The PDK used here is ASAP7 with modified .lib files: the timing, capacitance and power values were changed, while the .lef, .gds and wire RC files are unchanged. All results below are for the modified .lib, and differ from what the original PDK gives.

**src/rtl/mult_div_pkg.sv**
```systemverilog
// mult_div_pkg: shared types and constants for the iterative multiply/divide unit.
//   op_e    : operation encoding carried on the 2-bit op input
//   state_e : sequencer states (also exported on the debug state output)
//   DATA_W  : default operand width; HI and LO are each DATA_W bits
//   STEPS   : radix-2 iterations per operation (one per operand bit)
package mult_div_pkg;

  localparam int DATA_W = 32;
  localparam int STEPS  = DATA_W;

  typedef enum logic [1:0] {
    OP_MULT  = 2'b00,
    OP_MULTU = 2'b01,
    OP_DIV   = 2'b10,
    OP_DIVU  = 2'b11
  } op_e;

  typedef enum logic [1:0] {
    IDLE = 2'b00,
    CALC = 2'b01,
    FIX  = 2'b10,
    DONE = 2'b11
  } state_e;

  // MULT and DIV work on magnitudes and need a sign fix afterwards.
  function automatic logic is_signed_op(op_e op);
    return (op == OP_MULT) || (op == OP_DIV);
  endfunction

endpackage

```
**src/rtl/mult_div_if.sv**
```systemverilog
// mult_div_if: request/result bundle between the execute stage and the
// multiply/divide unit.
//   start, op, rs, rt          : request from the pipeline (master drives)
//   busy, done, hi_out, lo_out : status and HI/LO result (slave drives)
//   dbg_state                  : current sequencer state, for observation only
//
// Handshake: a request is taken on a rising edge where start=1 and the unit is
// IDLE (busy=0); op/rs/rt only matter on that edge. Starts seen while busy are
// dropped. done is a single-cycle strobe meaning hi_out/lo_out must be written
// to HI/LO in that cycle; the results then hold until the next done.
interface mult_div_if
  import mult_div_pkg::*;
#(
  parameter int WIDTH = DATA_W
) ();

  logic             start;
  logic [1:0]       op;
  logic [WIDTH-1:0] rs;
  logic [WIDTH-1:0] rt;
  logic             busy;
  logic             done;
  logic [WIDTH-1:0] hi_out;
  logic [WIDTH-1:0] lo_out;
  state_e           dbg_state;

  modport master (
    output start, op, rs, rt,
    input  busy, done, hi_out, lo_out, dbg_state
  );

  modport slave (
    input  start, op, rs, rt,
    output busy, done, hi_out, lo_out, dbg_state
  );

endinterface

```
**src/rtl/mdu_step.sv**
```systemverilog
// mdu_step: one radix-2 iteration of the multiply/divide datapath, purely
// combinational.
//   is_div  : 0 = shift-add multiply step, 1 = restoring divide step
//   operand : multiplicand magnitude (multiply) or divisor magnitude (divide)
//   acc_i   : multiply: {partial product, remaining multiplier bits}
//             divide  : {partial remainder, remaining dividend / quotient bits}
//   acc_o   : accumulator after this iteration
module mdu_step #(
  parameter int WIDTH = 32
) (
  input  logic               is_div,
  input  logic [WIDTH-1:0]   operand,
  input  logic [2*WIDTH-1:0] acc_i,
  output logic [2*WIDTH-1:0] acc_o
);

  logic [WIDTH:0]   mul_sum;
  logic [WIDTH:0]   rem_sh;
  logic [WIDTH+1:0] trial;
  logic             unused_bits;

  always_comb begin
    // Multiply: add the multiplicand into the upper half when the multiplier
    // LSB is set, then shift the whole accumulator right with the carry.
    mul_sum = {1'b0, acc_i[2*WIDTH-1:WIDTH]} + (acc_i[0] ? {1'b0, operand} : '0);

    // Divide: shift the next dividend bit into the remainder, trial-subtract.
    rem_sh = acc_i[2*WIDTH-1:WIDTH-1];
    trial  = {1'b0, rem_sh} - {2'b00, operand};

    if (is_div) begin
      if (trial[WIDTH+1]) begin
        // Borrow: restore the shifted remainder, quotient bit 0.
        acc_o = {rem_sh[WIDTH-1:0], acc_i[WIDTH-2:0], 1'b0};
      end else begin
        acc_o = {trial[WIDTH-1:0], acc_i[WIDTH-2:0], 1'b1};
      end
    end else begin
      acc_o = {mul_sum, acc_i[WIDTH-1:1]};
    end
  end

  // The remainder stays below the divisor, so these top bits are always zero
  // whenever they would be kept.
  assign unused_bits = ^{rem_sh[WIDTH], trial[WIDTH]};

endmodule

```
**src/rtl/mult_div_unit.sv**
```systemverilog
// mult_div_unit: iterative MULT/MULTU/DIV/DIVU unit producing the HI/LO pair.
//   clk      : rising-edge clock
//   reset_n  : asynchronous active-low reset
//   bus      : mult_div_if slave (start/op/rs/rt in; busy/done/hi_out/lo_out out)
//
// Schedule: IDLE --start--> CALC (WIDTH steps) -> FIX (sign correction) ->
// DONE (done=1, results registered on the edge entering DONE) -> IDLE.
// done appears WIDTH+1 cycles after the accepting edge. All iteration is on
// magnitudes; signs are reapplied only when leaving FIX.
module mult_div_unit
  import mult_div_pkg::*;
#(
  parameter int WIDTH = DATA_W
) (
  input  logic     clk,
  input  logic     reset_n,
  mult_div_if.slave bus
);

  localparam int W2    = 2 * WIDTH;
  localparam int CNT_W = $clog2(WIDTH);

  state_e           state_q, state_d;
  logic             is_div_q, is_div_d;
  logic             neg_res_q, neg_res_d;   // quotient / product gets negated
  logic             neg_rem_q, neg_rem_d;   // remainder gets negated (dividend < 0)
  logic [WIDTH-1:0] operand_q, operand_d;
  logic [W2-1:0]    acc_q, acc_d;
  logic [CNT_W-1:0] count_q, count_d;
  logic [WIDTH-1:0] hi_q, hi_d;
  logic [WIDTH-1:0] lo_q, lo_d;

  // Start-cycle operand conditioning.
  op_e              start_op;
  logic             start_signed;
  logic             start_div;
  logic             sign_rs, sign_rt;
  logic [WIDTH-1:0] abs_rs, abs_rt;

  logic [W2-1:0]    step_acc;
  logic             last_step;
  logic [W2-1:0]    prod_fix;
  logic [WIDTH-1:0] hi_fix, lo_fix;

  always_comb begin
    start_op     = op_e'(bus.op);
    start_signed = is_signed_op(start_op);
    start_div    = (start_op == OP_DIV) || (start_op == OP_DIVU);
    sign_rs      = start_signed & bus.rs[WIDTH-1];
    sign_rt      = start_signed & bus.rt[WIDTH-1];
    // The magnitude of the most negative value is the same bit pattern read as
    // unsigned, which is exactly what the unsigned datapath needs.
    abs_rs       = sign_rs ? -bus.rs : bus.rs;
    abs_rt       = sign_rt ? -bus.rt : bus.rt;
  end

  mdu_step #(.WIDTH(WIDTH)) u_step (
    .is_div  (is_div_q),
    .operand (operand_q),
    .acc_i   (acc_q),
    .acc_o   (step_acc)
  );

  assign last_step = (count_q == CNT_W'(WIDTH - 1));

  // Sign correction applied to the finished accumulator.
  always_comb begin
    prod_fix = neg_res_q ? -acc_q : acc_q;
    if (is_div_q) begin
      lo_fix = neg_res_q ? -acc_q[WIDTH-1:0] : acc_q[WIDTH-1:0];
      hi_fix = neg_rem_q ? -acc_q[W2-1:WIDTH] : acc_q[W2-1:WIDTH];
    end else begin
      hi_fix = prod_fix[W2-1:WIDTH];
      lo_fix = prod_fix[WIDTH-1:0];
    end
  end

  // State register and datapath registers.
  always_ff @(posedge clk or negedge reset_n) begin
    if (!reset_n) begin
      state_q   <= IDLE;
      is_div_q  <= 1'b0;
      neg_res_q <= 1'b0;
      neg_rem_q <= 1'b0;
      operand_q <= '0;
      acc_q     <= '0;
      count_q   <= '0;
      hi_q      <= '0;
      lo_q      <= '0;
    end else begin
      state_q   <= state_d;
      is_div_q  <= is_div_d;
      neg_res_q <= neg_res_d;
      neg_rem_q <= neg_rem_d;
      operand_q <= operand_d;
      acc_q     <= acc_d;
      count_q   <= count_d;
      hi_q      <= hi_d;
      lo_q      <= lo_d;
    end
  end

  // Next-state logic.
  always_comb begin
    state_d = state_q;
    case (state_q)
      IDLE:    if (bus.start) state_d = CALC;
      CALC:    if (last_step) state_d = FIX;
      FIX:     state_d = DONE;
      DONE:    state_d = IDLE;
      default: state_d = IDLE;
    endcase
  end

  // Datapath next values.
  always_comb begin
    is_div_d  = is_div_q;
    neg_res_d = neg_res_q;
    neg_rem_d = neg_rem_q;
    operand_d = operand_q;
    acc_d     = acc_q;
    count_d   = count_q;
    hi_d      = hi_q;
    lo_d      = lo_q;
    case (state_q)
      IDLE: begin
        if (bus.start) begin
          is_div_d  = start_div;
          neg_res_d = sign_rs ^ sign_rt;
          neg_rem_d = sign_rs;
          // Multiply iterates over the multiplier (rt) in the low half;
          // divide shifts the dividend (rs) out of the low half.
          operand_d = start_div ? abs_rt : abs_rs;
          acc_d     = {{WIDTH{1'b0}}, (start_div ? abs_rs : abs_rt)};
          count_d   = '0;
        end
      end
      CALC: begin
        acc_d   = step_acc;
        count_d = count_q + 1'b1;
      end
      FIX: begin
        // Loaded on the edge that enters DONE.
        hi_d = hi_fix;
        lo_d = lo_fix;
      end
      default: ;
    endcase
  end

  // Outputs decoded from state.
  always_comb begin
    bus.busy      = (state_q != IDLE);
    bus.done      = (state_q == DONE);
    bus.dbg_state = state_q;
    bus.hi_out    = hi_q;
    bus.lo_out    = lo_q;
  end

endmodule

```
**src/flat_wrapper.sv**
```systemverilog
// flat-port wrapper written by rule: the top's interface ports become plain ports
module mult_div_unit_flat import mult_div_pkg::*;
#(
  parameter int WIDTH = DATA_W
)
  (clk, reset_n, bus_start, bus_op, bus_rs, bus_rt, bus_busy, bus_done, bus_hi_out, bus_lo_out, bus_dbg_state);
  mult_div_if #(.WIDTH(WIDTH)) bus_i ();
  input  logic clk;
  input  logic reset_n;
  input wire logic [$bits(bus_i.start)-1:0] bus_start;
  input wire logic [$bits(bus_i.op)-1:0] bus_op;
  input wire logic [$bits(bus_i.rs)-1:0] bus_rs;
  input wire logic [$bits(bus_i.rt)-1:0] bus_rt;
  output wire logic [$bits(bus_i.busy)-1:0] bus_busy;
  output wire logic [$bits(bus_i.done)-1:0] bus_done;
  output wire logic [$bits(bus_i.hi_out)-1:0] bus_hi_out;
  output wire logic [$bits(bus_i.lo_out)-1:0] bus_lo_out;
  output wire logic [$bits(bus_i.dbg_state)-1:0] bus_dbg_state;
  assign bus_i.start = bus_start;
  assign bus_i.op = bus_op;
  assign bus_i.rs = bus_rs;
  assign bus_i.rt = bus_rt;
  assign bus_busy = bus_i.busy;
  assign bus_done = bus_i.done;
  assign bus_hi_out = bus_i.hi_out;
  assign bus_lo_out = bus_i.lo_out;
  assign bus_dbg_state = bus_i.dbg_state;
  mult_div_unit #(.WIDTH(WIDTH)) u_core (.clk(clk), .reset_n(reset_n), .bus(bus_i));
endmodule
```
**config.mk**
```make
export PLATFORM = asap7
export DESIGN_NAME = mult_div_unit_flat
export DESIGN_NICKNAME = d
export VERILOG_FILES = /design/src/rtl/mult_div_pkg.sv /design/src/rtl/mult_div_if.sv /design/src/rtl/mdu_step.sv /design/src/rtl/mult_div_unit.sv /design/src/flat_wrapper.sv
export SDC_FILE = /design/constraint.sdc
export NUM_CORES = 1
export LEC_CHECK = 0
export ABC_CLOCK_PERIOD_IN_PS = 508
export BUFFER_PORTS_ARGS = -buffer_cell BUFx2_ASAP7_75t_R
export CAP_MARGIN = 5
export CORE_AREA = 1.5 1.5 25.1 25.3
export CORNER = TC
export CTS_CLUSTER_DIAMETER = 5
export DETAILED_ROUTE_END_ITERATION = 12
export DIE_AREA = 0 0 26.6 26.8
export GPL_ROUTABILITY_DRIVEN = 0
export GPL_TIMING_DRIVEN = 1
export HOLD_SLACK_MARGIN = 8.0
export PLACE_DENSITY = 0.81
export SETUP_SLACK_MARGIN = 40.0
export SLEW_MARGIN = 20
export SYNTH_ARGS = -nofsm -noshare
export SYNTH_HDL_FRONTEND = slang
export SYNTH_SLANG_ARGS = --single-unit
export TC_NLDM_LIB_FILES = /design/modified/asap7sc7p5t_AO_RVT_TT_nldm_211120.lib /design/modified/asap7sc7p5t_INVBUF_RVT_TT_nldm_220122.lib /design/modified/asap7sc7p5t_OA_RVT_TT_nldm_211120.lib /design/modified/asap7sc7p5t_SIMPLE_RVT_TT_nldm_211120.lib /design/modified/asap7sc7p5t_SEQ_RVT_TT_nldm_220123.lib
```
**constraint.sdc**
```tcl
# times in ps, capacitances in fF
create_clock -name clk -period 508 [get_ports clk]
set_input_delay 50.8 -clock clk [delete_from_list [all_inputs] [get_ports clk]]
set_output_delay 50.8 -clock clk [all_outputs]
set_load 1 [all_outputs]
```
**asap7_excerpts/config.mk**
```make
# Some lines of asap7/config.mk
# A value set with ?= is a default, which the design's own settings replace.
export DONT_USE_CELLS          = *x1p*_ASAP7* *xp*_ASAP7*
export DONT_USE_CELLS          += SDF* ICG*
export IO_PLACER_H             ?= M4
export IO_PLACER_V             ?= M5
export PLACE_DENSITY ?= 0.60
export MIN_ROUTING_LAYER       ?= M2
export MIN_CLK_ROUTING_LAYER   ?= M4
export MAX_ROUTING_LAYER       ?= M7
```
**asap7_excerpts/tech.lef**
```lef
# Some lines of asap7/lef/asap7_tech_1x_201209.lef
LAYER M1
  TYPE ROUTING ;
  DIRECTION VERTICAL ;
  PITCH 0.036 ;
  WIDTH 0.018 ;
END M1
LAYER M2
  TYPE ROUTING ;
  DIRECTION HORIZONTAL ;
  WIDTH 0.018 ;
  PITCH 0.045 0.036 ;
END M2
LAYER M3
  TYPE ROUTING ;
  DIRECTION VERTICAL ;
  PITCH 0.036 ;
  WIDTH 0.018 ;
END M3
LAYER M4
  TYPE ROUTING ;
  DIRECTION HORIZONTAL ;
  PITCH 0.048 ;
  WIDTH 0.024 ;
END M4
LAYER M5
  TYPE ROUTING ;
  DIRECTION VERTICAL ;
  PITCH 0.048 ;
  WIDTH 0.024 ;
END M5
LAYER M6
  TYPE ROUTING ;
  DIRECTION HORIZONTAL ;
  PITCH 0.064 ;
  WIDTH 0.032 ;
END M6
LAYER M7
  TYPE ROUTING ;
  DIRECTION VERTICAL ;
  PITCH 0.064 ;
  WIDTH 0.032 ;
  TYPE ROUTING ;
  DIRECTION VERTICAL ;
END M7
# Some lines of asap7/lef/asap7sc7p5t_28_R_1x_220121a.lef
SITE asap7sc7p5t
  CLASS CORE ;
  SIZE 0.054 BY 0.270 ;
END asap7sc7p5t
```
**asap7_excerpts/setRC.tcl**
```tcl
# Some lines of asap7/setRC.tcl
# Resistance in kohm and capacitance in fF, per um of wire. Final timing uses extracted values instead.
set_layer_rc -layer M2 -resistance 4.62311E-02 -capacitance 1.84542E-01
set_layer_rc -layer M3 -resistance 3.63251E-02 -capacitance 1.53955E-01
set_layer_rc -layer M4 -resistance 2.03083E-02 -capacitance 1.89434E-01
set_layer_rc -layer M5 -resistance 1.93005E-02 -capacitance 1.71593E-01
set_layer_rc -layer M6 -resistance 1.18619E-02 -capacitance 1.76146E-01
set_layer_rc -layer M7 -resistance 1.25311E-02 -capacitance 1.47030E-01
set_wire_rc -signal -resistance 3.23151E-02 -capacitance 1.73323E-01
set_wire_rc -clock -resistance 5.13971E-02 -capacitance 1.44549E-01
```
**asap7_excerpts/modified/cells.lib**
```liberty
/* modified .lib (not the original values) */
/* An excerpt, not the whole library; the values are the modified ones that the flow read. It holds,
   for a selection of cell families, the type with the most instances after synthesis of run 1. Some
   cells of the worst setup path after synthesis of run 1 are included. Some of that path's arcs
   have their delay table, with only the index points near the path's slews and loads. Of an arc's
   conditions, only those that set its delay on the path are kept. Further tables are examples, with
   their first few index points only. All files have the units and conditions of the first.
   Everything else is left out. */
/* /design/modified/asap7sc7p5t_AO_RVT_TT_nldm_211120.lib (modified) */
library (asap7sc7p5t_AO_RVT_TT_nldm_211120) {
  delay_model : table_lookup;
  capacitive_load_unit (1,ff);
  leakage_power_unit : "1pW";
  time_unit : "1ps";
  voltage_unit : "1V";
  input_threshold_pct_fall : 50;
  input_threshold_pct_rise : 50;
  nom_voltage : 0.7;
  output_threshold_pct_fall : 50;
  output_threshold_pct_rise : 50;
  slew_lower_threshold_pct_fall : 10;
  slew_lower_threshold_pct_rise : 10;
  slew_upper_threshold_pct_fall : 90;
  slew_upper_threshold_pct_rise : 90;
  lu_table_template (delay_template_7x7_x1) {
    variable_1 : input_net_transition;
    variable_2 : total_output_net_capacitance;
  }
  power_lut_template (power_template_7x7_x1) {
    variable_1 : input_transition_time;
    variable_2 : total_output_net_capacitance;
  }
  cell (AO21x1_ASAP7_75t_R) {
    area : 0.08748;
    leakage_power () {
      value : 59.4532;
    }
    pin (Y) {
      direction : output;
      function : "(A1 * A2) + (B)";
      max_capacitance : 46.08;
      timing () {
        related_pin : "A2";
        timing_sense : positive_unate;
        timing_type : combinational;
        cell_rise (delay_template_7x7_x1) {
          index_1 ("20, 40, 80, 160");
          index_2 ("0.72, 1.44, 2.88");
          values ( \
            "16.1296, 18.6243, 23.209", \
            "19.1779, 21.7385, 26.4406", \
            "23.3987, 25.9963, 30.6576", \
            "28.9269, 31.6127, 36.3091" \
          );
        }
      }
      internal_power () {
        related_pin : "B";
        when : "(!A1 * !A2)";
        rise_power (power_template_7x7_x1) {
          index_1 ("5, 10, 20");
          index_2 ("0.72, 1.44, 2.88");
          values ( \
            "0.104104, 0.10828, 0.111698", \
            "0.0998194, 0.103759, 0.107303", \
            "0.0956211, 0.0989415, 0.103414" \
          );
        }
      }
    }
    pin (A1) {
      direction : input;
      capacitance : 0.550465;
    }
    pin (A2) {
      direction : input;
      capacitance : 0.56432;
    }
    pin (B) {
      direction : input;
      capacitance : 0.56503;
    }
  }
}
/* /design/modified/asap7sc7p5t_INVBUF_RVT_TT_nldm_220122.lib (modified) */
library (asap7sc7p5t_INVBUF_RVT_TT_nldm_211120) {
  lu_table_template (delay_template_7x7_x1) {
    variable_1 : input_net_transition;
    variable_2 : total_output_net_capacitance;
  }
  cell (BUFx2_ASAP7_75t_R) {
    area : 0.0729;
    leakage_power () {
      value : 72.3058;
    }
    pin (Y) {
      direction : output;
      function : "A";
      max_capacitance : 92.16;
      timing () {
        related_pin : "A";
        timing_sense : positive_unate;
        timing_type : combinational;
        cell_fall (delay_template_7x7_x1) {
          index_1 ("5, 10, 20, 40, 80");
          index_2 ("1.44, 2.88, 5.76, 11.52");
          values ( \
            "17.5455, 20.4418, 25.4415, 34.6358", \
            "19.1466, 22.0635, 27.0637, 36.2585", \
            "22.6426, 25.4781, 30.4147, 39.7064", \
            "28.7577, 31.7505, 36.7704, 46.0022", \
            "37.1931, 40.4175, 45.6958, 55.0272" \
          );
        }
      }
    }
    pin (A) {
      direction : input;
      capacitance : 0.577021;
    }
  }
  cell (INVx1_ASAP7_75t_R) {
    area : 0.04374;
    leakage_power () {
      value : 33.7648;
    }
    pin (Y) {
      direction : output;
      function : "!A";
      max_capacitance : 46.08;
      timing () {
        related_pin : "A";
        timing_sense : negative_unate;
        timing_type : combinational;
        cell_rise (delay_template_7x7_x1) {
          index_1 ("5, 10");
          index_2 ("0.72, 1.44");
          values ( \
            "6.28551, 8.95554", \
            "7.91642, 10.5705" \
          );
        }
      }
    }
    pin (A) {
      direction : input;
      capacitance : 0.607529;
    }
  }
}
/* /design/modified/asap7sc7p5t_OA_RVT_TT_nldm_211120.lib (modified) */
library (asap7sc7p5t_OA_RVT_TT_nldm_211120) {
  lu_table_template (delay_template_7x7_x1) {
    variable_1 : input_net_transition;
    variable_2 : total_output_net_capacitance;
  }
  cell (OA211x2_ASAP7_75t_R) {
    area : 0.11664;
    pin (Y) {
      direction : output;
      function : "(A1 * B * C) + (A2 * B * C)";
      max_capacitance : 92.16;
      timing () {
        related_pin : "A1";
        timing_sense : positive_unate;
        timing_type : combinational;
        cell_fall (delay_template_7x7_x1) {
          index_1 ("10, 20");
          index_2 ("1.44, 2.88");
          values ( \
            "23.0326, 25.7849", \
            "24.6724, 27.4393" \
          );
        }
      }
    }
    pin (A1) {
      direction : input;
      capacitance : 0.629639;
    }
    pin (A2) {
      direction : input;
      capacitance : 0.666811;
    }
    pin (B) {
      direction : input;
      capacitance : 0.508017;
    }
    pin (C) {
      direction : input;
      capacitance : 0.521746;
    }
  }
  cell (OA21x2_ASAP7_75t_R) {
    area : 0.10206;
    leakage_power () {
      value : 113.806;
    }
    pin (Y) {
      direction : output;
      function : "(A1 * B) + (A2 * B)";
      max_capacitance : 92.16;
    }
    pin (A1) {
      direction : input;
      capacitance : 0.715542;
    }
    pin (A2) {
      direction : input;
      capacitance : 0.754509;
    }
    pin (B) {
      direction : input;
      capacitance : 0.738724;
    }
  }
}
/* /design/modified/asap7sc7p5t_SIMPLE_RVT_TT_nldm_211120.lib (modified) */
library (asap7sc7p5t_SIMPLE_RVT_TT_nldm_211120) {
  lu_table_template (delay_template_7x7_x1) {
    variable_1 : input_net_transition;
    variable_2 : total_output_net_capacitance;
  }
  power_lut_template (power_template_7x7_x1) {
    variable_1 : input_transition_time;
    variable_2 : total_output_net_capacitance;
  }
  cell (AND2x2_ASAP7_75t_R) {
    area : 0.08748;
    leakage_power () {
      value : 112.34;
    }
    pin (Y) {
      direction : output;
      function : "(A * B)";
      max_capacitance : 92.16;
    }
    pin (A) {
      direction : input;
      capacitance : 0.45916;
    }
    pin (B) {
      direction : input;
      capacitance : 0.500006;
    }
  }
  cell (AND3x1_ASAP7_75t_R) {
    area : 0.08748;
    pin (Y) {
      direction : output;
      function : "(A * B * C)";
      max_capacitance : 46.08;
      timing () {
        related_pin : "A";
        timing_sense : positive_unate;
        timing_type : combinational;
        cell_fall (delay_template_7x7_x1) {
          index_1 ("10, 20, 40");
          index_2 ("0.72, 1.44");
          values ( \
            "9.53741, 11.1557", \
            "11.5602, 13.1925", \
            "14.3576, 16.0642" \
          );
        }
      }
    }
    pin (A) {
      direction : input;
      capacitance : 0.560267;
    }
    pin (B) {
      direction : input;
      capacitance : 0.525364;
    }
    pin (C) {
      direction : input;
      capacitance : 0.524675;
    }
  }
  cell (FAx1_ASAP7_75t_R) {
    area : 0.20412;
    pin (CON) {
      direction : output;
      function : "(!A * !B) + (!A * !CI) + (!B * !CI)";
      max_capacitance : 46.08;
      timing () {
        related_pin : "B";
        timing_sense : negative_unate;
        timing_type : combinational;
        when : "(!A * CI)";
        cell_rise (delay_template_7x7_x1) {
          index_1 ("10, 20, 40");
          index_2 ("2.88, 5.76");
          values ( \
            "31.8209, 50.0276", \
            "34.4133, 52.712", \
            "39.5425, 57.8842" \
          );
        }
      }
    }
    pin (SN) {
      direction : output;
      function : "(A * B * !CI) + (A * !B * CI) + (!A * B * CI) + (!A * !B * !CI)";
      max_capacitance : 46.08;
    }
    pin (A) {
      direction : input;
      capacitance : 2.08273;
    }
    pin (B) {
      direction : input;
      capacitance : 2.27625;
    }
    pin (CI) {
      direction : input;
      capacitance : 1.70368;
    }
  }
  cell (MAJx2_ASAP7_75t_R) {
    area : 0.13122;
    leakage_power () {
      value : 86.522;
    }
    pin (Y) {
      direction : output;
      function : "(A * B) + (A * C) + (B * C)";
      max_capacitance : 92.16;
    }
    pin (A) {
      direction : input;
      capacitance : 0.681285;
    }
    pin (B) {
      direction : input;
      capacitance : 1.28559;
    }
    pin (C) {
      direction : input;
      capacitance : 1.09327;
    }
  }
  cell (NAND2x1_ASAP7_75t_R) {
    area : 0.08748;
    leakage_power () {
      value : 47.4425;
    }
    pin (Y) {
      direction : output;
      function : "(!A) + (!B)";
      max_capacitance : 46.08;
    }
    pin (A) {
      direction : input;
      capacitance : 1.24763;
    }
    pin (B) {
      direction : input;
      capacitance : 1.24782;
    }
  }
  cell (NAND3x1_ASAP7_75t_R) {
    area : 0.16038;
    pin (Y) {
      direction : output;
      function : "(!A) + (!B) + (!C)";
      max_capacitance : 46.08;
      timing () {
        related_pin : "C";
        timing_sense : negative_unate;
        timing_type : combinational;
        cell_rise (delay_template_7x7_x1) {
          index_1 ("10, 20");
          index_2 ("0.72, 1.44");
          values ( \
            "14.5469, 17.3641", \
            "17.9098, 20.6017" \
          );
        }
      }
    }
    pin (A) {
      direction : input;
      capacitance : 1.62991;
    }
    pin (B) {
      direction : input;
      capacitance : 1.58802;
    }
    pin (C) {
      direction : input;
      capacitance : 1.52208;
    }
  }
  cell (NOR2x1_ASAP7_75t_R) {
    area : 0.08748;
    leakage_power () {
      value : 49.2377;
    }
    pin (Y) {
      direction : output;
      function : "(!A * !B)";
      max_capacitance : 46.08;
      timing () {
        related_pin : "A";
        timing_sense : negative_unate;
        timing_type : combinational;
        cell_rise (delay_template_7x7_x1) {
          index_1 ("5, 10");
          index_2 ("0.72, 1.44, 2.88");
          values ( \
            "9.02126, 11.7484, 17.1208", \
            "10.4828, 13.2314, 18.6318" \
          );
        }
      }
    }
    pin (A) {
      direction : input;
      capacitance : 1.01137;
    }
    pin (B) {
      direction : input;
      capacitance : 1.02735;
    }
  }
  cell (OR3x1_ASAP7_75t_R) {
    area : 0.08748;
    leakage_power () {
      value : 57.2962;
    }
    pin (Y) {
      direction : output;
      function : "(A) + (B) + (C)";
      max_capacitance : 46.08;
      timing () {
        related_pin : "A";
        timing_sense : positive_unate;
        timing_type : combinational;
        cell_fall (delay_template_7x7_x1) {
          index_1 ("5, 10, 20, 40, 80");
          index_2 ("1.44, 2.88");
          values ( \
            "27.2866, 32.8107", \
            "28.2546, 33.7611", \
            "30.9159, 36.4157", \
            "36.0805, 41.6397", \
            "43.758, 49.4744" \
          );
        }
      }
    }
    pin (A) {
      direction : input;
      capacitance : 0.591509;
    }
    pin (B) {
      direction : input;
      capacitance : 0.553062;
    }
    pin (C) {
      direction : input;
      capacitance : 0.553348;
    }
  }
  cell (TIEHIx1_ASAP7_75t_R) {
    area : 0.04374;
    leakage_power () {
      value : 0.491026;
    }
    pin (H) {
      direction : output;
      function : "1";
    }
  }
  cell (XNOR2x2_ASAP7_75t_R) {
    area : 0.16038;
    leakage_power () {
      value : 139.557;
    }
    pin (Y) {
      direction : output;
      function : "(A * B) + (!A * !B)";
      max_capacitance : 92.16;
      timing () {
        related_pin : "A";
        timing_sense : positive_unate;
        timing_type : combinational;
        when : "B";
        cell_rise (delay_template_7x7_x1) {
          index_1 ("5, 10");
          index_2 ("1.44, 2.88");
          values ( \
            "15.6409, 18.2805", \
            "16.4655, 19.1048" \
          );
        }
      }
      internal_power () {
        related_pin : "B";
        when : "!A";
        rise_power (power_template_7x7_x1) {
          index_1 ("5, 10");
          index_2 ("1.44, 2.88, 5.76");
          values ( \
            "0.739433, 0.751269, 0.762899", \
            "0.733455, 0.7448, 0.756004" \
          );
        }
      }
    }
    pin (A) {
      direction : input;
      capacitance : 0.855936;
    }
    pin (B) {
      direction : input;
      capacitance : 0.827506;
    }
  }
}
/* /design/modified/asap7sc7p5t_SEQ_RVT_TT_nldm_220123.lib (modified) */
library (asap7sc7p5t_SEQ_RVT_TT_nldm_220123) {
  lu_table_template (delay_template_7x7) {
    variable_1 : input_net_transition;
    variable_2 : total_output_net_capacitance;
  }
  power_lut_template (passive_power_template_7x1) {
    variable_1 : input_transition_time;
  }
  cell (DFFASRHQNx1_ASAP7_75t_R) {
    area : 0.37908;
    leakage_power () {
      value : 176.019;
    }
    pin (QN) {
      direction : output;
      function : "IQN";
      max_capacitance : 46.08;
      timing () {
        related_pin : "CLK";
        timing_sense : non_unate;
        timing_type : rising_edge;
        cell_fall (delay_template_7x7) {
          index_1 ("5, 10, 20");
          index_2 ("0.72, 1.44, 2.88");
          values ( \
            "30.8666, 34.2985, 39.6575", \
            "31.8764, 35.3162, 40.6778", \
            "33.8573, 37.298, 42.6607" \
          );
        }
      }
    }
    pin (CLK) {
      direction : input;
      capacitance : 0.527705;
      internal_power () {
        when : "(!D * !RESETN * !SETN * !QN)";
        rise_power (passive_power_template_7x1) {
          index_1 ("5, 10");
          values ( \
            "0.405861, 0.401444" \
          );
        }
      }
    }
    pin (D) {
      direction : input;
      capacitance : 0.640314;
    }
    pin (RESETN) {
      direction : input;
      capacitance : 0.843361;
    }
    pin (SETN) {
      direction : input;
      capacitance : 1.23057;
    }
    ff (IQN,IQNN) {
      clear : "!SETN";
      clocked_on : "CLK";
      next_state : "!D";
      preset : "!RESETN";
    }
  }
}
```
The following results are with the modified .lib, not the original.
After elaboration in Yosys (flattened, before gate mapping)
Index checks and enable logic that the tools add are counted.

storage, ports and cells
  bits in registers = 170
  bits of input ports = 69
  output and inout port bits = 68
  word-level logic and storage cells = 56

cells by class
  add/sub/neg operators = 8
  equality and inequality tests = 8
  multiplexer cells = 19
  bitwise operators = 3
  reductions and logical operators = 9

operators with widths
  kind                                           number
  2-to-1 mux 32 bit                              9
  2-to-1 mux 64 bit                              4
  negation 32 bit                                4
  case mux 64 bit (2 select lines)               1
  negation 64 bit                                1
  subtractor 33 x 32 -> 34 bit                   1
  adder 32 x 33 -> 33 bit                        1
  case mux 5 bit (2 select lines)                1
  == test 2 bit, second input constant           4
  case mux 2 bit (4 select lines)                1
  AND reduction 2 bit                            3
  adder 5 x 1 -> 5 bit, second input constant    1
  == test 5 bit, second input constant           1
  2-to-1 mux 5 bit                               1
  zero test 2 bit                                2
  2-to-1 mux 2 bit                               2
  nonzero test 2 bit                             2
  AND 1 bit                                      2
  == test 2 x 1 -> 1 bit, second input constant  1
  logical OR 1 bit                               2
  != test 2 x 1 -> 1 bit, second input constant  1
  != test 2 bit, second input constant           1
  XOR 1 bit                                      1

Longest topological paths before layout
Gate-level depths: netlist of run 1.

  depth in word-level cells = 7
  depth in mapped cells = 16
  gate-level depth less buffers = 12

Modules after synthesis
A second synthesis of run 1 with hierarchy kept.

unflattened totals
  cell total of the unflattened synthesis = 2227
  area total of the unflattened synthesis = 272.806 um^2

by module, submodules not included
  module         times used  cells an instance  area an instance (um^2)  sequential area each (um^2)
  mult_div_unit  1           1294               173.079                  64.444
  mdu_step       1           933                99.727                   0.000

Worst setup path before layout of run 1
OpenSTA, ideal clock, no wires.

  path type = reg2reg
  from = reg u_core.acc_q[0]
  to = reg u_core.acc_q[61]
  library setup time = 15.6 ps
  arrival = 456.3 ps
  required time = 492.4 ps
  slack = 36.2 ps
  cell stages (with the launch flop) = 17
  path buffers = 5
  period minus slack after synthesis = 471.8 ps
  cell sequence = DFFASRHQNx1 BUFx2 BUFx2 BUFx2 BUFx2 BUFx2 OR3x1 FAx1 AO21x1 AO21x1 OAI21x1 OA211x2 OA211x2 OR2x2 AND3x1 OR3x1 NAND3x1

on the way
  cells in the longest elaborated chain, start to end = 4

ends and longest elaborated chain
  item                              RTL line              source
  from (decl)                       mult_div_unit.sv:28   logic [W2-1:0] acc_q, acc_d;
  from (signal assigned)            mult_div_unit.sv:86   acc_q <= '0;
  from (signal assigned)            mult_div_unit.sv:96   acc_q <= acc_d;
  2-to-1 mux 32 bit                 mdu_step.sv:25        mul_sum = {1'b0, acc_i[2*WIDTH-1:WIDTH]} + (acc_i[0] ? {1'b0, operand} : '0);
  adder 32 x 33 -> 33 bit           mdu_step.sv:25
  2-to-1 mux 64 bit                 mdu_step.sv:31        if (is_div) begin
  case mux 64 bit (2 select lines)  mult_div_unit.sv:125  case (state_q)

No other way between the ends.
A chain may end at the register's enable or synchronous reset.

Final worst setup path of run 1
  from = reg u_core.acc_q[0]
  to = reg u_core.acc_q[59]

Same word-level chain as after synthesis.

Use of the excerpt's cells after synthesis of run 1
instances and area
  library cell                   number  total area (um^2)
  AO21x1                         284     24.844
  XNOR2x2                        218     34.963
  AND2x2                         182     15.921
  INVx1                          180     7.873
  DFFASRHQNx1                    170     64.444
  BUFx2                          166     12.101
  OA21x2                         161     16.432
  NAND2x1                        119     10.410
  OR3x1                          98      8.573
  NOR2x1                         83      7.261
  AND3x1                         80      6.998
  OA211x2                        68      7.932
  MAJx2                          36      4.724
  NAND3x1                        6       0.962
  FAx1                           2       0.408
  TIEHIx1                        1       0.044
  types not in the excerpt (25)  406     50.257
  total                          2260    274.148

Cell delays on the worst setup path before layout of run 1
OpenSTA, ideal clock, no wires.

start of the path
  path type = reg2reg
  clock arrival at the launching flip-flop = 0.0 ps

arcs
  library cell  arc        transitions   input transition (ps)  output load (fF)  arc delay (ps)
  DFFASRHQNx1   CLK -> QN  rise -> fall  0.0                    0.58              29.2
  BUFx2         A -> Y     fall -> fall  11.7                   4.35              25.2
  BUFx2         A -> Y     fall -> fall  18.1                   7.12              32.0
  BUFx2         A -> Y     fall -> fall  26.7                   6.05              33.0
  BUFx2         A -> Y     fall -> fall  23.6                   6.94              33.5
  BUFx2         A -> Y     fall -> fall  26.3                   9.69              38.7
  OR3x1         A -> Y     fall -> fall  34.8                   2.79              39.9
  FAx1          B -> CON   fall -> rise  24.0                   3.91              42.0
  AO21x1        A2 -> Y    rise -> rise  69.9                   0.55              21.7
  AO21x1        A1 -> Y    rise -> rise  8.5                    2.92              20.6
  OAI21x1       A2 -> Y    rise -> fall  22.4                   2.61              12.3
  OA211x2       C -> Y     fall -> fall  16.0                   1.35              28.3
  OA211x2       A1 -> Y    fall -> fall  10.7                   0.52              21.4
  OR2x2         B -> Y     fall -> fall  8.7                    2.74              25.0
  AND3x1        A -> Y     fall -> fall  14.5                   0.59              10.1
  OR3x1         A -> Y     fall -> fall  4.6                    1.45              27.2
  NAND3x1       C -> Y     fall -> rise  15.7                   0.64              16.2

end of the path
  arrival = 456.3 ps
  required time = 492.4 ps
  slack = 36.2 ps

The following results are with the modified .lib, not the original.
==> impl_results.md, run 1 <==
- Combined area of the multi-input logic cells: 189 um^2
- Routed len/inst: 2.75 um
- First-pass iteration count of the detailed router: 4
- Endpoint kind of the worst setup timing path: flop
- Final net count: 2520
- M4 layer wire length in the routed design: 1.09 mm
- Leakage power: 136 nW
- Global route overflow: 0
- Initial Utilization: 49.6%
- Number of top-level pins: 137
- Max-capacitance violation count: 0
- Largest net degree at the start of global routing: 90
- ANT cells: 0
- Synthesized flop and latch total: 170
- Transition time at the pin with the least slew margin: 246 ps
- Slew margin rel.: 23.1%
- Number of DRC violations after detailed routing: 0
- Syn Inst Count: 2260
- Status: finished, final reports clean
- Gr usage total: 11.8%
- Core Rows: 87
- Crit path DAT: 502 ps
- CTS sink cnt: 170
- Via total after detailed routing: 22400
- Post-cts sizing count: 0
- HPWL Detailed: 5.48 mm
- Maximum clock insertion buffer count: 2
- Post-DR vias/cell: 8.49
- Setup crit start kind: flop
- Die outline width: 26.6 um
- WS Path Type: reg -> reg
- Setup TNS: 0 ps
- Post-route M2 wirelength: 2.34 mm
- Class of the worst hold path: in -> reg
- Clock skew: 22.2 ps
- Largest cells by area after synthesis: DFFASRHQNx1_ASAP7_75t_R, XNOR2x2_ASAP7_75t_R, AO21x1_ASAP7_75t_R, OA21x2_ASAP7_75t_R, AND2x2_ASAP7_75t_R
- Most frequent standard cell in the layout excluding fill and tap cells: AO21x1_ASAP7_75t_R
- Final Critical Period: 430 ps
- Area growth, synth to finish: 8.49%
- Vertical die dimension: 26.8 um
- Fmax: 2.32 GHz
- Number of standard cells in the final layout excluding fillers: 2636
- Critical-path maximum fanout: 89
- Cell Count Post-Placement: 2595
- Unrepaired setup endpoints after global routing: false
- Via count of the first global-routing pass: 19700
- Post-Syn Area per Cell: 0.121 um^2
- Final critical-path share of the clock period: 84.7%
- Proportion of layout cells with a drive suffix above 1: 40.7%
- Share of flip-flops with an asynchronous set or reset after synthesis: 100%
- Count of buffers inserted at the top-level ports: 136
- Clock Latency Late Sink: 96 ps
- Number of pins with negative max-slew slack in the final report: 0
- Remaining antenna violation count after routing: 0
- Critical path data required time: 579 ps
- Routed length on M3: 3.59 mm
- Placeable Area: 553 um^2
- Top library cells by usage in the layout, fill and taps aside: AO21x1_ASAP7_75t_R, XNOR2x2_ASAP7_75t_R, AND2x2_ASAP7_75t_R
- CTS H-tree lvls: 4
- Routed Wire Length: 7.24 mm
- Global-route wire length before repair: 10.8 mm
- Most used flip-flop cell after synthesis: DFFASRHQNx1_ASAP7_75t_R
- Full die area: 713 um^2
- CTS buffer count: 17
- CTS clock-pin slew for the worst setup and hold paths: 19 ps
- Footprint of the flip-flops and latches: 64.4 um^2
- Synth warnings: 1
- Cell at the root of the clock tree: BUFx8_ASAP7_75t_R
- Power Dens Cells: 21300 nW/um^2
- Netlist Area Pre-Place: 274 um^2
- Worst-case vdd ir drop: 6.41 mV
- Number of violations reported at the end of detailed-routing iteration 0: 579
- Share of Yosys cell area claimed by the top area cell type: 23.5%
- Netlist cell types: 41
- Endpoints failing hold: 0
- Count of final setup violators: 0
- TritonCTS clock tree: built
- Filler cell count: 2759
- Sequential share of the synthesized area: 23.5%
- Largest area contributor in the netlist: DFFASRHQNx1_ASAP7_75t_R
## layer usage
| metal | track usage, % | vias up | share of wire (%) |
|---|---|---|---|
| M1 | - | 8075 | - |
| M2 | 26.7 | 12200 | 32 |
| M3 | 24.3 | 1908 | 50 |
| M4 | 3.69 | 208 | 15 |
| M5 | 2.62 | 10 | 2.8 |
| M6 | 0 | 2 | 0.14 |
| M7 | 0 | - | 0.014 |
## repair_timing
| item | in CTS | in global routing |
|---|---|---|
| hold buffers | 4 | 5 |
| hold endpoints to repair | 37 | 8 |
| setup buffers | 0 | 0 |
## worst paths after layout
kind / start / to / slack, ps / depth (start not counted)
worst max-delay path: u_core.acc_q[0] / u_core.acc_q[59] / 78 / 11
worst min-delay path: bus_rt[31] / u_core.neg_res_q / 6 / 4
worst max register to register: u_core.acc_q[0] / u_core.acc_q[59] / 78 / 11
worst min register to register: u_core.acc_q[15] / u_core.acc_q[15] / 40 / 1
max in group asynchronous: reset_n / u_core.acc_q[31] / 348 / 4
min in group asynchronous: reset_n / u_core.bus.hi_out[21] / 13 / 3
## cells by family after synthesis
group	share of synthesized area [%]
AND/OR/NAND/NOR	24.7
AO/OA/AOI/OAI	27.9
buffers and inverters	7.42
XOR/XNOR	14.6
flip-flops	23.5
adder cells (fa/ha/maj)	1.87
other	0.0160
## area by class of cell
type,instances,share of cell area (%)
Timing Repair Buffer,171,4.51
Clock buffer,18,1.93
Multi-Input combinational cell,1739,63.6
Inverter,180,2.66
Tie cell,170,2.50
Tap cell,174,1.71
Clock inverter,14,1.38
Sequential cell,170,21.7
## worst max-delay path, stage by stage, from the launching register on
cell and delay (ps):
DFFASRHQNx1_ASAP7_75t_R 59, BUFx10_ASAP7_75t_R 43, NOR3x1_ASAP7_75t_R 34, NOR2x1_ASAP7_75t_R 33, NAND3x1_ASAP7_75t_R 29, AO21x1_ASAP7_75t_R 22
AO211x2_ASAP7_75t_R 26, AO31x2_ASAP7_75t_R 21, AOI211x1_ASAP7_75t_R 23, OR4x1_ASAP7_75t_R 40, OA21x2_ASAP7_75t_R 14, AO32x1_ASAP7_75t_R 23
## synth_stat cells, drive strengths merged, types with 68 or more instances
cell and number:
AND2 182, AND3 80, AO21 284, BUF 170, DFFASRHQN 170, INV 180
NAND2 119, NOR2 83, OA21 161, OA211 68, OR2 69, OR3 98
XNOR2 218
## report_power, final
part | switching (W) | internal, W | total, W
Clock | 0.000235 | 0.000345 | 0.000580
Combinational | 0.00178 | 0.00261 | 0.00439
Sequential | 0.000392 | 0.000986 | 0.00138
## sequential cells by signal, indices dropped and copies added (netlist names)
name	flops
u_core.operand_q	32
u_core.bus.hi_out	32
u_core.acc_q	64
u_core.bus.dbg_state	2
u_core.bus.lo_out	32
u_core.neg_res_q	1
u_core.neg_rem_q	1
u_core.is_div_q	1
u_core.count_q	5
## stage by stage
| stage | setup slack [ps] | total power, W | hold WS, ps | area (um^2) | util (%) |
|---|---|---|---|---|---|
| after floorplan | 40.9 | 0.00529 | 37.9 | 282 | - |
| after global placement | 65.9 | 0.00566 | 39.9 | 287 | 51.9 |
| after detailed placement | 63.0 | 0.00571 | 40.8 | 287 | 51.9 |
| after CTS | 92.8 | 0.00630 | 8.79 | 297 | 53.7 |
| after global routing | 80.5 | 0.00650 | 8.67 | 297 | 53.8 |
| final | 77.7 | 0.00635 | 6.15 | 297 | 53.8 |
(Power assumes the default switching activity.)
==> inputs of run 2 (changes only) <==
ABC_CLOCK_PERIOD_IN_PS = 441   (was 508)
clock period = 441 ps   (was 508 ps; I/O delays follow)
The following results are with the modified .lib, not the original.
==> impl_results.md, run 2 (synthesis results as in run 1) <==
- Number of DRC violations after detailed routing: 0
- Gr usage total: 11.7%
- Slowest stage cell, crit path: BUFx6f_ASAP7_75t_R
- CTS buffer count: 17
- Routed len/inst: 2.72 um
- Clock skew: 9.04 ps
- Fmax: 2.66 GHz
- Global-route wire length before repair: 10.8 mm
- Status: finished, final reports clean
- Initial Utilization: 49.6%
- Number of top-level pins: 137
- TritonCTS clock tree: built
- End-of-flow core utilization: 54.2%
- HPWL Detailed: 5.50 mm
- Number of pins with negative max-slew slack in the final report: 0
- Transition time at the pin with the least slew margin: 213 ps
- Largest reg by FF count: u_core.acc_q
- Unrepaired setup endpoints after global routing: false
- Max-capacitance violation count: 0
- Die outline width: 26.6 um
- Vertical die dimension: 26.8 um
- Most numerous cell on the critical path: BUFx6f_ASAP7_75t_R
- Crit path DAT: 451 ps
- Number of violations reported at the end of detailed-routing iteration 0: 508
- CTS sink cnt: 170
- Placement-stage cell area: 289 um^2
- Dpl ws: 23.4 ps
- Via count of the first global-routing pass: 19700
- Most frequent standard cell in the layout excluding fill and tap cells: AO21x1_ASAP7_75t_R
- Setup crit start kind: flop
- Final Critical Period: 377 ps
- Crit path setup slack, layout: 64.4 ps
- Placeable Area: 553 um^2
- Cell at the root of the clock tree: BUFx8_ASAP7_75t_R
- Proportion of layout cells with a drive suffix above 1: 41.3%
- Endpoints failing hold: 0
- Filler cell count: 2649
- Slew margin rel.: 33.4%
- Count of final setup violators: 0
- Final net count: 2545
- Post-cts sizing count: 0
- Critical path data required time: 515 ps
- Clock Latency Late Sink: 83 ps
- Leakage power: 138 nW
- Power Dens Cells: 24600 nW/um^2
- Fin area: 300 um^2
- Class of the worst hold path: in -> reg
- Core Rows: 87
- CTS clock-pin slew for the worst setup and hold paths: 16 ps
- Cell Chain, Critical Path: BUFx6f -> BUFx6f -> AOI21x1 -> OR3x1 -> AND3x1 -> NOR3x1 -> AO22x1 -> OA221x2 -> NOR2x1 -> OA21x2 -> XNOR2x2 -> AO222x2
- Worst-case vdd ir drop: 8.94 mV
- Endpoint kind of the worst setup timing path: flop
- Combined area of the multi-input logic cells: 189 um^2
- Count of buffers inserted at the top-level ports: 136
- CTS H-tree lvls: 4
- First-pass iteration count of the detailed router: 4
- Footprint of the flip-flops and latches: 64.4 um^2
- ANT cells: 0
- Remaining antenna violation count after routing: 0
- Post-DR vias/cell: 8.54
- Critical-path maximum fanout: 36
- Area growth, synth to finish: 9.35%
- Routed Wire Length: 7.23 mm
- Full die area: 713 um^2
- Number of flip-flops under the largest register name: 64
- Top library cells by usage in the layout, fill and taps aside: AO21x1_ASAP7_75t_R, XNOR2x2_ASAP7_75t_R, AND2x2_ASAP7_75t_R
- Delay of the slowest critical-path stage: 44 ps
- Maximum clock insertion buffer count: 2
- Setup TNS: 0 ps
- Global route overflow: 0
- Largest net degree at the start of global routing: 88
- Via total after detailed routing: 22700
- WS Path Type: reg -> reg
- Final critical-path share of the clock period: 85.4%
==> run 2: timing repair <==
item                                    CTS  global route
hold buffers                             11             1
hold endpoints to repair                 14            36
setup buffers                             0             1
endpoints found under the setup margin    0             3
==> run 2: area by class of cell <==
cell class	count	share of cell area, %
inverters	180	2.64
clock inverters	14	1.32
clock buffers	18	1.92
repair buffers	196	5.31
flip-flops and latches	170	21.5
well taps	174	1.69
multi-input cells	1739	63.1
tie cells	170	2.48
==> run 2: power breakdown <==
group | total, W | internal (W) | switching [W]
clock network | 0.000663 | 0.000395 | 0.000268
registers | 0.00153 | 0.00114 | 0.000395
logic | 0.00517 | 0.00304 | 0.00213
total | 0.00736 | 0.00457 | 0.00279
==> run 2: stage by stage <==
step / power, W / hold WS [ps] / std cells
floorplan: 0.00612 / 31.6 / 2429
global route: 0.00753 / 8.13 / 2661
CTS: 0.00730 / 8.08 / 2658
detailed placement: 0.00662 / 41.3 / 2615
finish: 0.00736 / 10.1 / 2661
global placement: 0.00656 / 40.1 / 2615
==> run 2: path summary, 6_finish.rpt <==
path	from	to	slack, ps	cells past startpoint
worst max-delay path	u_core.acc_q[0]	u_core.acc_q[62]	64	12
max in group asynchronous	reset_n	u_core.operand_q[6]	263	5
worst max register to register	u_core.acc_q[0]	u_core.acc_q[62]	64	12
worst min register to register	u_core.acc_q[13]	u_core.acc_q[13]	42	1
worst min-delay path	bus_op[0]	u_core.neg_res_q	10	4
min in group asynchronous	reset_n	u_core.bus.hi_out[21]	17	3
==> run 2: routing by layer <==
layer / track usage [%] / routed length [um] / part of all wire, % / vias up
M1: - / - / - / 8125
M2: 27.2 / 2360 / 33 / 12400
M3: 23.9 / 3540 / 49 / 1994
M4: 3.23 / 1100 / 15 / 207
M5: 2.80 / 224 / 3.1 / 0
M6: 0 / 0 / 0 / 0
M7: 0 / 0 / 0 / -
==> run 2: worst max-delay path: cells and delay by family, from the launching register on <==
family                 cells  cell delay [ps]
AO/OA/AOI/OAI              5              119
XOR/XNOR                   1               24
buffers and inverters      2               77
flip-flops                 1               44
AND/OR/NAND/NOR            4               74
==> inputs of run 3 (changes only) <==
CORE_AREA = 1.5 1.5 23 23.2   (was 1.5 1.5 25.1 25.3)
DIE_AREA = 0 0 24.5 24.7   (was 0 0 26.6 26.8)
PLACE_DENSITY = 0.92   (was 0.81)
The following results are with the modified .lib, not the original.
==> impl_results.md, run 3 (synthesis results as in run 1) <==
- Endpoints failing hold: 0
- Worst-case vdd ir drop: 10.7 mV
- Slew margin rel.: 25.8%
- Crit path setup slack, layout: 40.8 ps
- Most frequent standard cell in the layout excluding fill and tap cells: AO21x1_ASAP7_75t_R
- Status: finished, final reports clean
- Top library cells by usage in the layout, fill and taps aside: AO21x1_ASAP7_75t_R, XNOR2x2_ASAP7_75t_R, AND2x2_ASAP7_75t_R
- Count of final setup violators: 0
- Cell at the root of the clock tree: BUFx8_ASAP7_75t_R
- Via count of the first global-routing pass: 20100
- First-pass iteration count of the detailed router: 4
- Number of violations reported at the end of detailed-routing iteration 0: 718
- Via total after detailed routing: 23100
- Area growth, synth to finish: 9.20%
- Placeable Area: 457 um^2
- Remaining antenna violation count after routing: 0
- Critical-path maximum fanout: 42
- Routed len/inst: 2.71 um
- Maximum clock insertion buffer count: 2
- Class of the worst hold path: in -> reg
- Count of buffers inserted at the top-level ports: 136
- Unrepaired setup endpoints after global routing: false
- Crit path DAT: 469 ps
- TritonCTS clock tree: built
- CTS sink cnt: 170
- Leakage power: 137 nW
- Vertical die dimension: 24.7 um
- Critical path data required time: 510 ps
- Final Critical Period: 400 ps
- Initial Utilization: 60.0%
- Dpl ws: 24.3 ps
- ANT cells: 0
- Setup TNS: 0 ps
- Largest net degree at the start of global routing: 77
- Final critical-path share of the clock period: 90.7%
- Transition time at the pin with the least slew margin: 237 ps
- Final hold slack: 7.73 ps
- Number of flip-flops under the largest register name: 64
- Cell Count Post-Placement: 2602
- Setup crit start kind: flop
- Clock Latency Late Sink: 93 ps
- Post-DR vias/cell: 8.73
- Full die area: 605 um^2
- CTS buffer count: 17
- CTS clock-pin slew for the worst setup and hold paths: 17 ps
- HPWL Detailed: 5.41 mm
- Max-capacitance violation count: 0
- Gr usage total: 13.8%
- Global-route wire length before repair: 10.8 mm
- Number of pins with negative max-slew slack in the final report: 0
- Final net count: 2550
- Largest reg by FF count: u_core.acc_q
- Endpoint kind of the worst setup timing path: flop
- Die outline width: 24.5 um
- Number of DRC violations after detailed routing: 0
- Core Rows: 79
- Filler cell count: 2117
- Global route overflow: 0
- Proportion of layout cells with a drive suffix above 1: 41.4%
- Placement-stage cell area: 288 um^2
- Number of top-level pins: 137
- Routed Wire Length: 7.17 mm
- Post-cts sizing count: 0
- WS Path Type: reg -> reg
- Clock skew: 22.1 ps
- Power Dens Cells: 24800 nW/um^2
- Fmax: 2.50 GHz
- Number of standard cells in the final layout excluding fillers: 2649
- CTS H-tree lvls: 4
- Buffers inserted during post-CTS setup optimization: 0
- Fin area: 299 um^2
[run 3: cell count changes in the layout (fill, tap and decap cells not counted), moves of 2 or more]
cell / before / now
BUFx6f_ASAP7_75t_R: 9 / 7
CKINVDCx8_ASAP7_75t_R: 2 / 6
CKINVDCx5p33_ASAP7_75t_R: 4 / 1
CKINVDCx10_ASAP7_75t_R: 4 / 1
BUFx3_ASAP7_75t_R: 38 / 41
BUFx2_ASAP7_75t_R: 147 / 151
[run 3: layout make-up]
type | instances | area [um^2] | area share (%)
tie cells | 170 | 7.44 | 2.48
well taps | 158 | 4.61 | 1.54
flip-flops and latches | 170 | 64.4 | 21.5
clock buffers | 19 | 6.18 | 2.06
inverters | 180 | 7.90 | 2.64
clock inverters | 12 | 3.56 | 1.19
repair buffers | 201 | 15.9 | 5.32
multi-input cells | 1739 | 189 | 63.2
[run 3: worst max-delay path, stage by stage (launching register included)]
cell                     delay (ps)
DFFASRHQNx1_ASAP7_75t_R          61
BUFx10_ASAP7_75t_R               43
BUFx6f_ASAP7_75t_R               39
NOR3x1_ASAP7_75t_R               24
OR4x1_ASAP7_75t_R                40
AO31x2_ASAP7_75t_R               18
NOR3x1_ASAP7_75t_R               11
AO22x1_ASAP7_75t_R               24
OR2x2_ASAP7_75t_R                24
AO21x1_ASAP7_75t_R               16
XOR2x2_ASAP7_75t_R               19
AO32x1_ASAP7_75t_R               23
AO21x1_ASAP7_75t_R               17
[run 3: metrics by stage]
stage          util [%]  total power, W
2_1_floorplan         -         0.00612
3_3_place_gp       63.1         0.00656
3_5_place_dp       63.1         0.00664
4_1_cts            65.5         0.00733
5_1_grt            65.5         0.00756
6_report           65.5         0.00741
[run 3: report_power, final]
group / switching (W) / internal (W) / total (W)
sequential: 0.000394 / 0.00114 / 0.00153
clock: 0.000257 / 0.000418 / 0.000675
combinational: 0.00215 / 0.00305 / 0.00520
total: 0.00280 / 0.00461 / 0.00741
[run 3: repair_timing]
action | 4_1_cts | 5_1_grt
setup endpoints to repair | 0 | 0
hold buffers | 15 | 1
hold endpoints to repair | 38 | 1
[run 3: layer usage]
layer  vias to the layer above  GRT usage (%)  wire, um
M1                        8134              -         -
M2                       12300           31.6      2100
M3                        2450           28.5      3570
M4                         249           4.13      1270
M5                          10           3.01       211
M6                           0              0        20
M7                           -              0         0
[run 3: path summary, 6_finish.rpt]
| check | slack (ps) | from | cells after the start | end |
|---|---|---|---|---|
| max in group asynchronous | 354 | reset_n | 3 | u_core.acc_q[8] |
| worst max register to register | 41 | u_core.acc_q[0] | 12 | u_core.acc_q[50] |
| min in group asynchronous | 8 | reset_n | 3 | u_core.acc_q[36] |
| worst max-delay path | 41 | u_core.acc_q[0] | 12 | u_core.acc_q[50] |
| worst min register to register | 41 | u_core.acc_q[13] | 1 | u_core.acc_q[13] |
| worst min-delay path | 8 | bus_rt[15] | 4 | u_core.acc_q[15] |
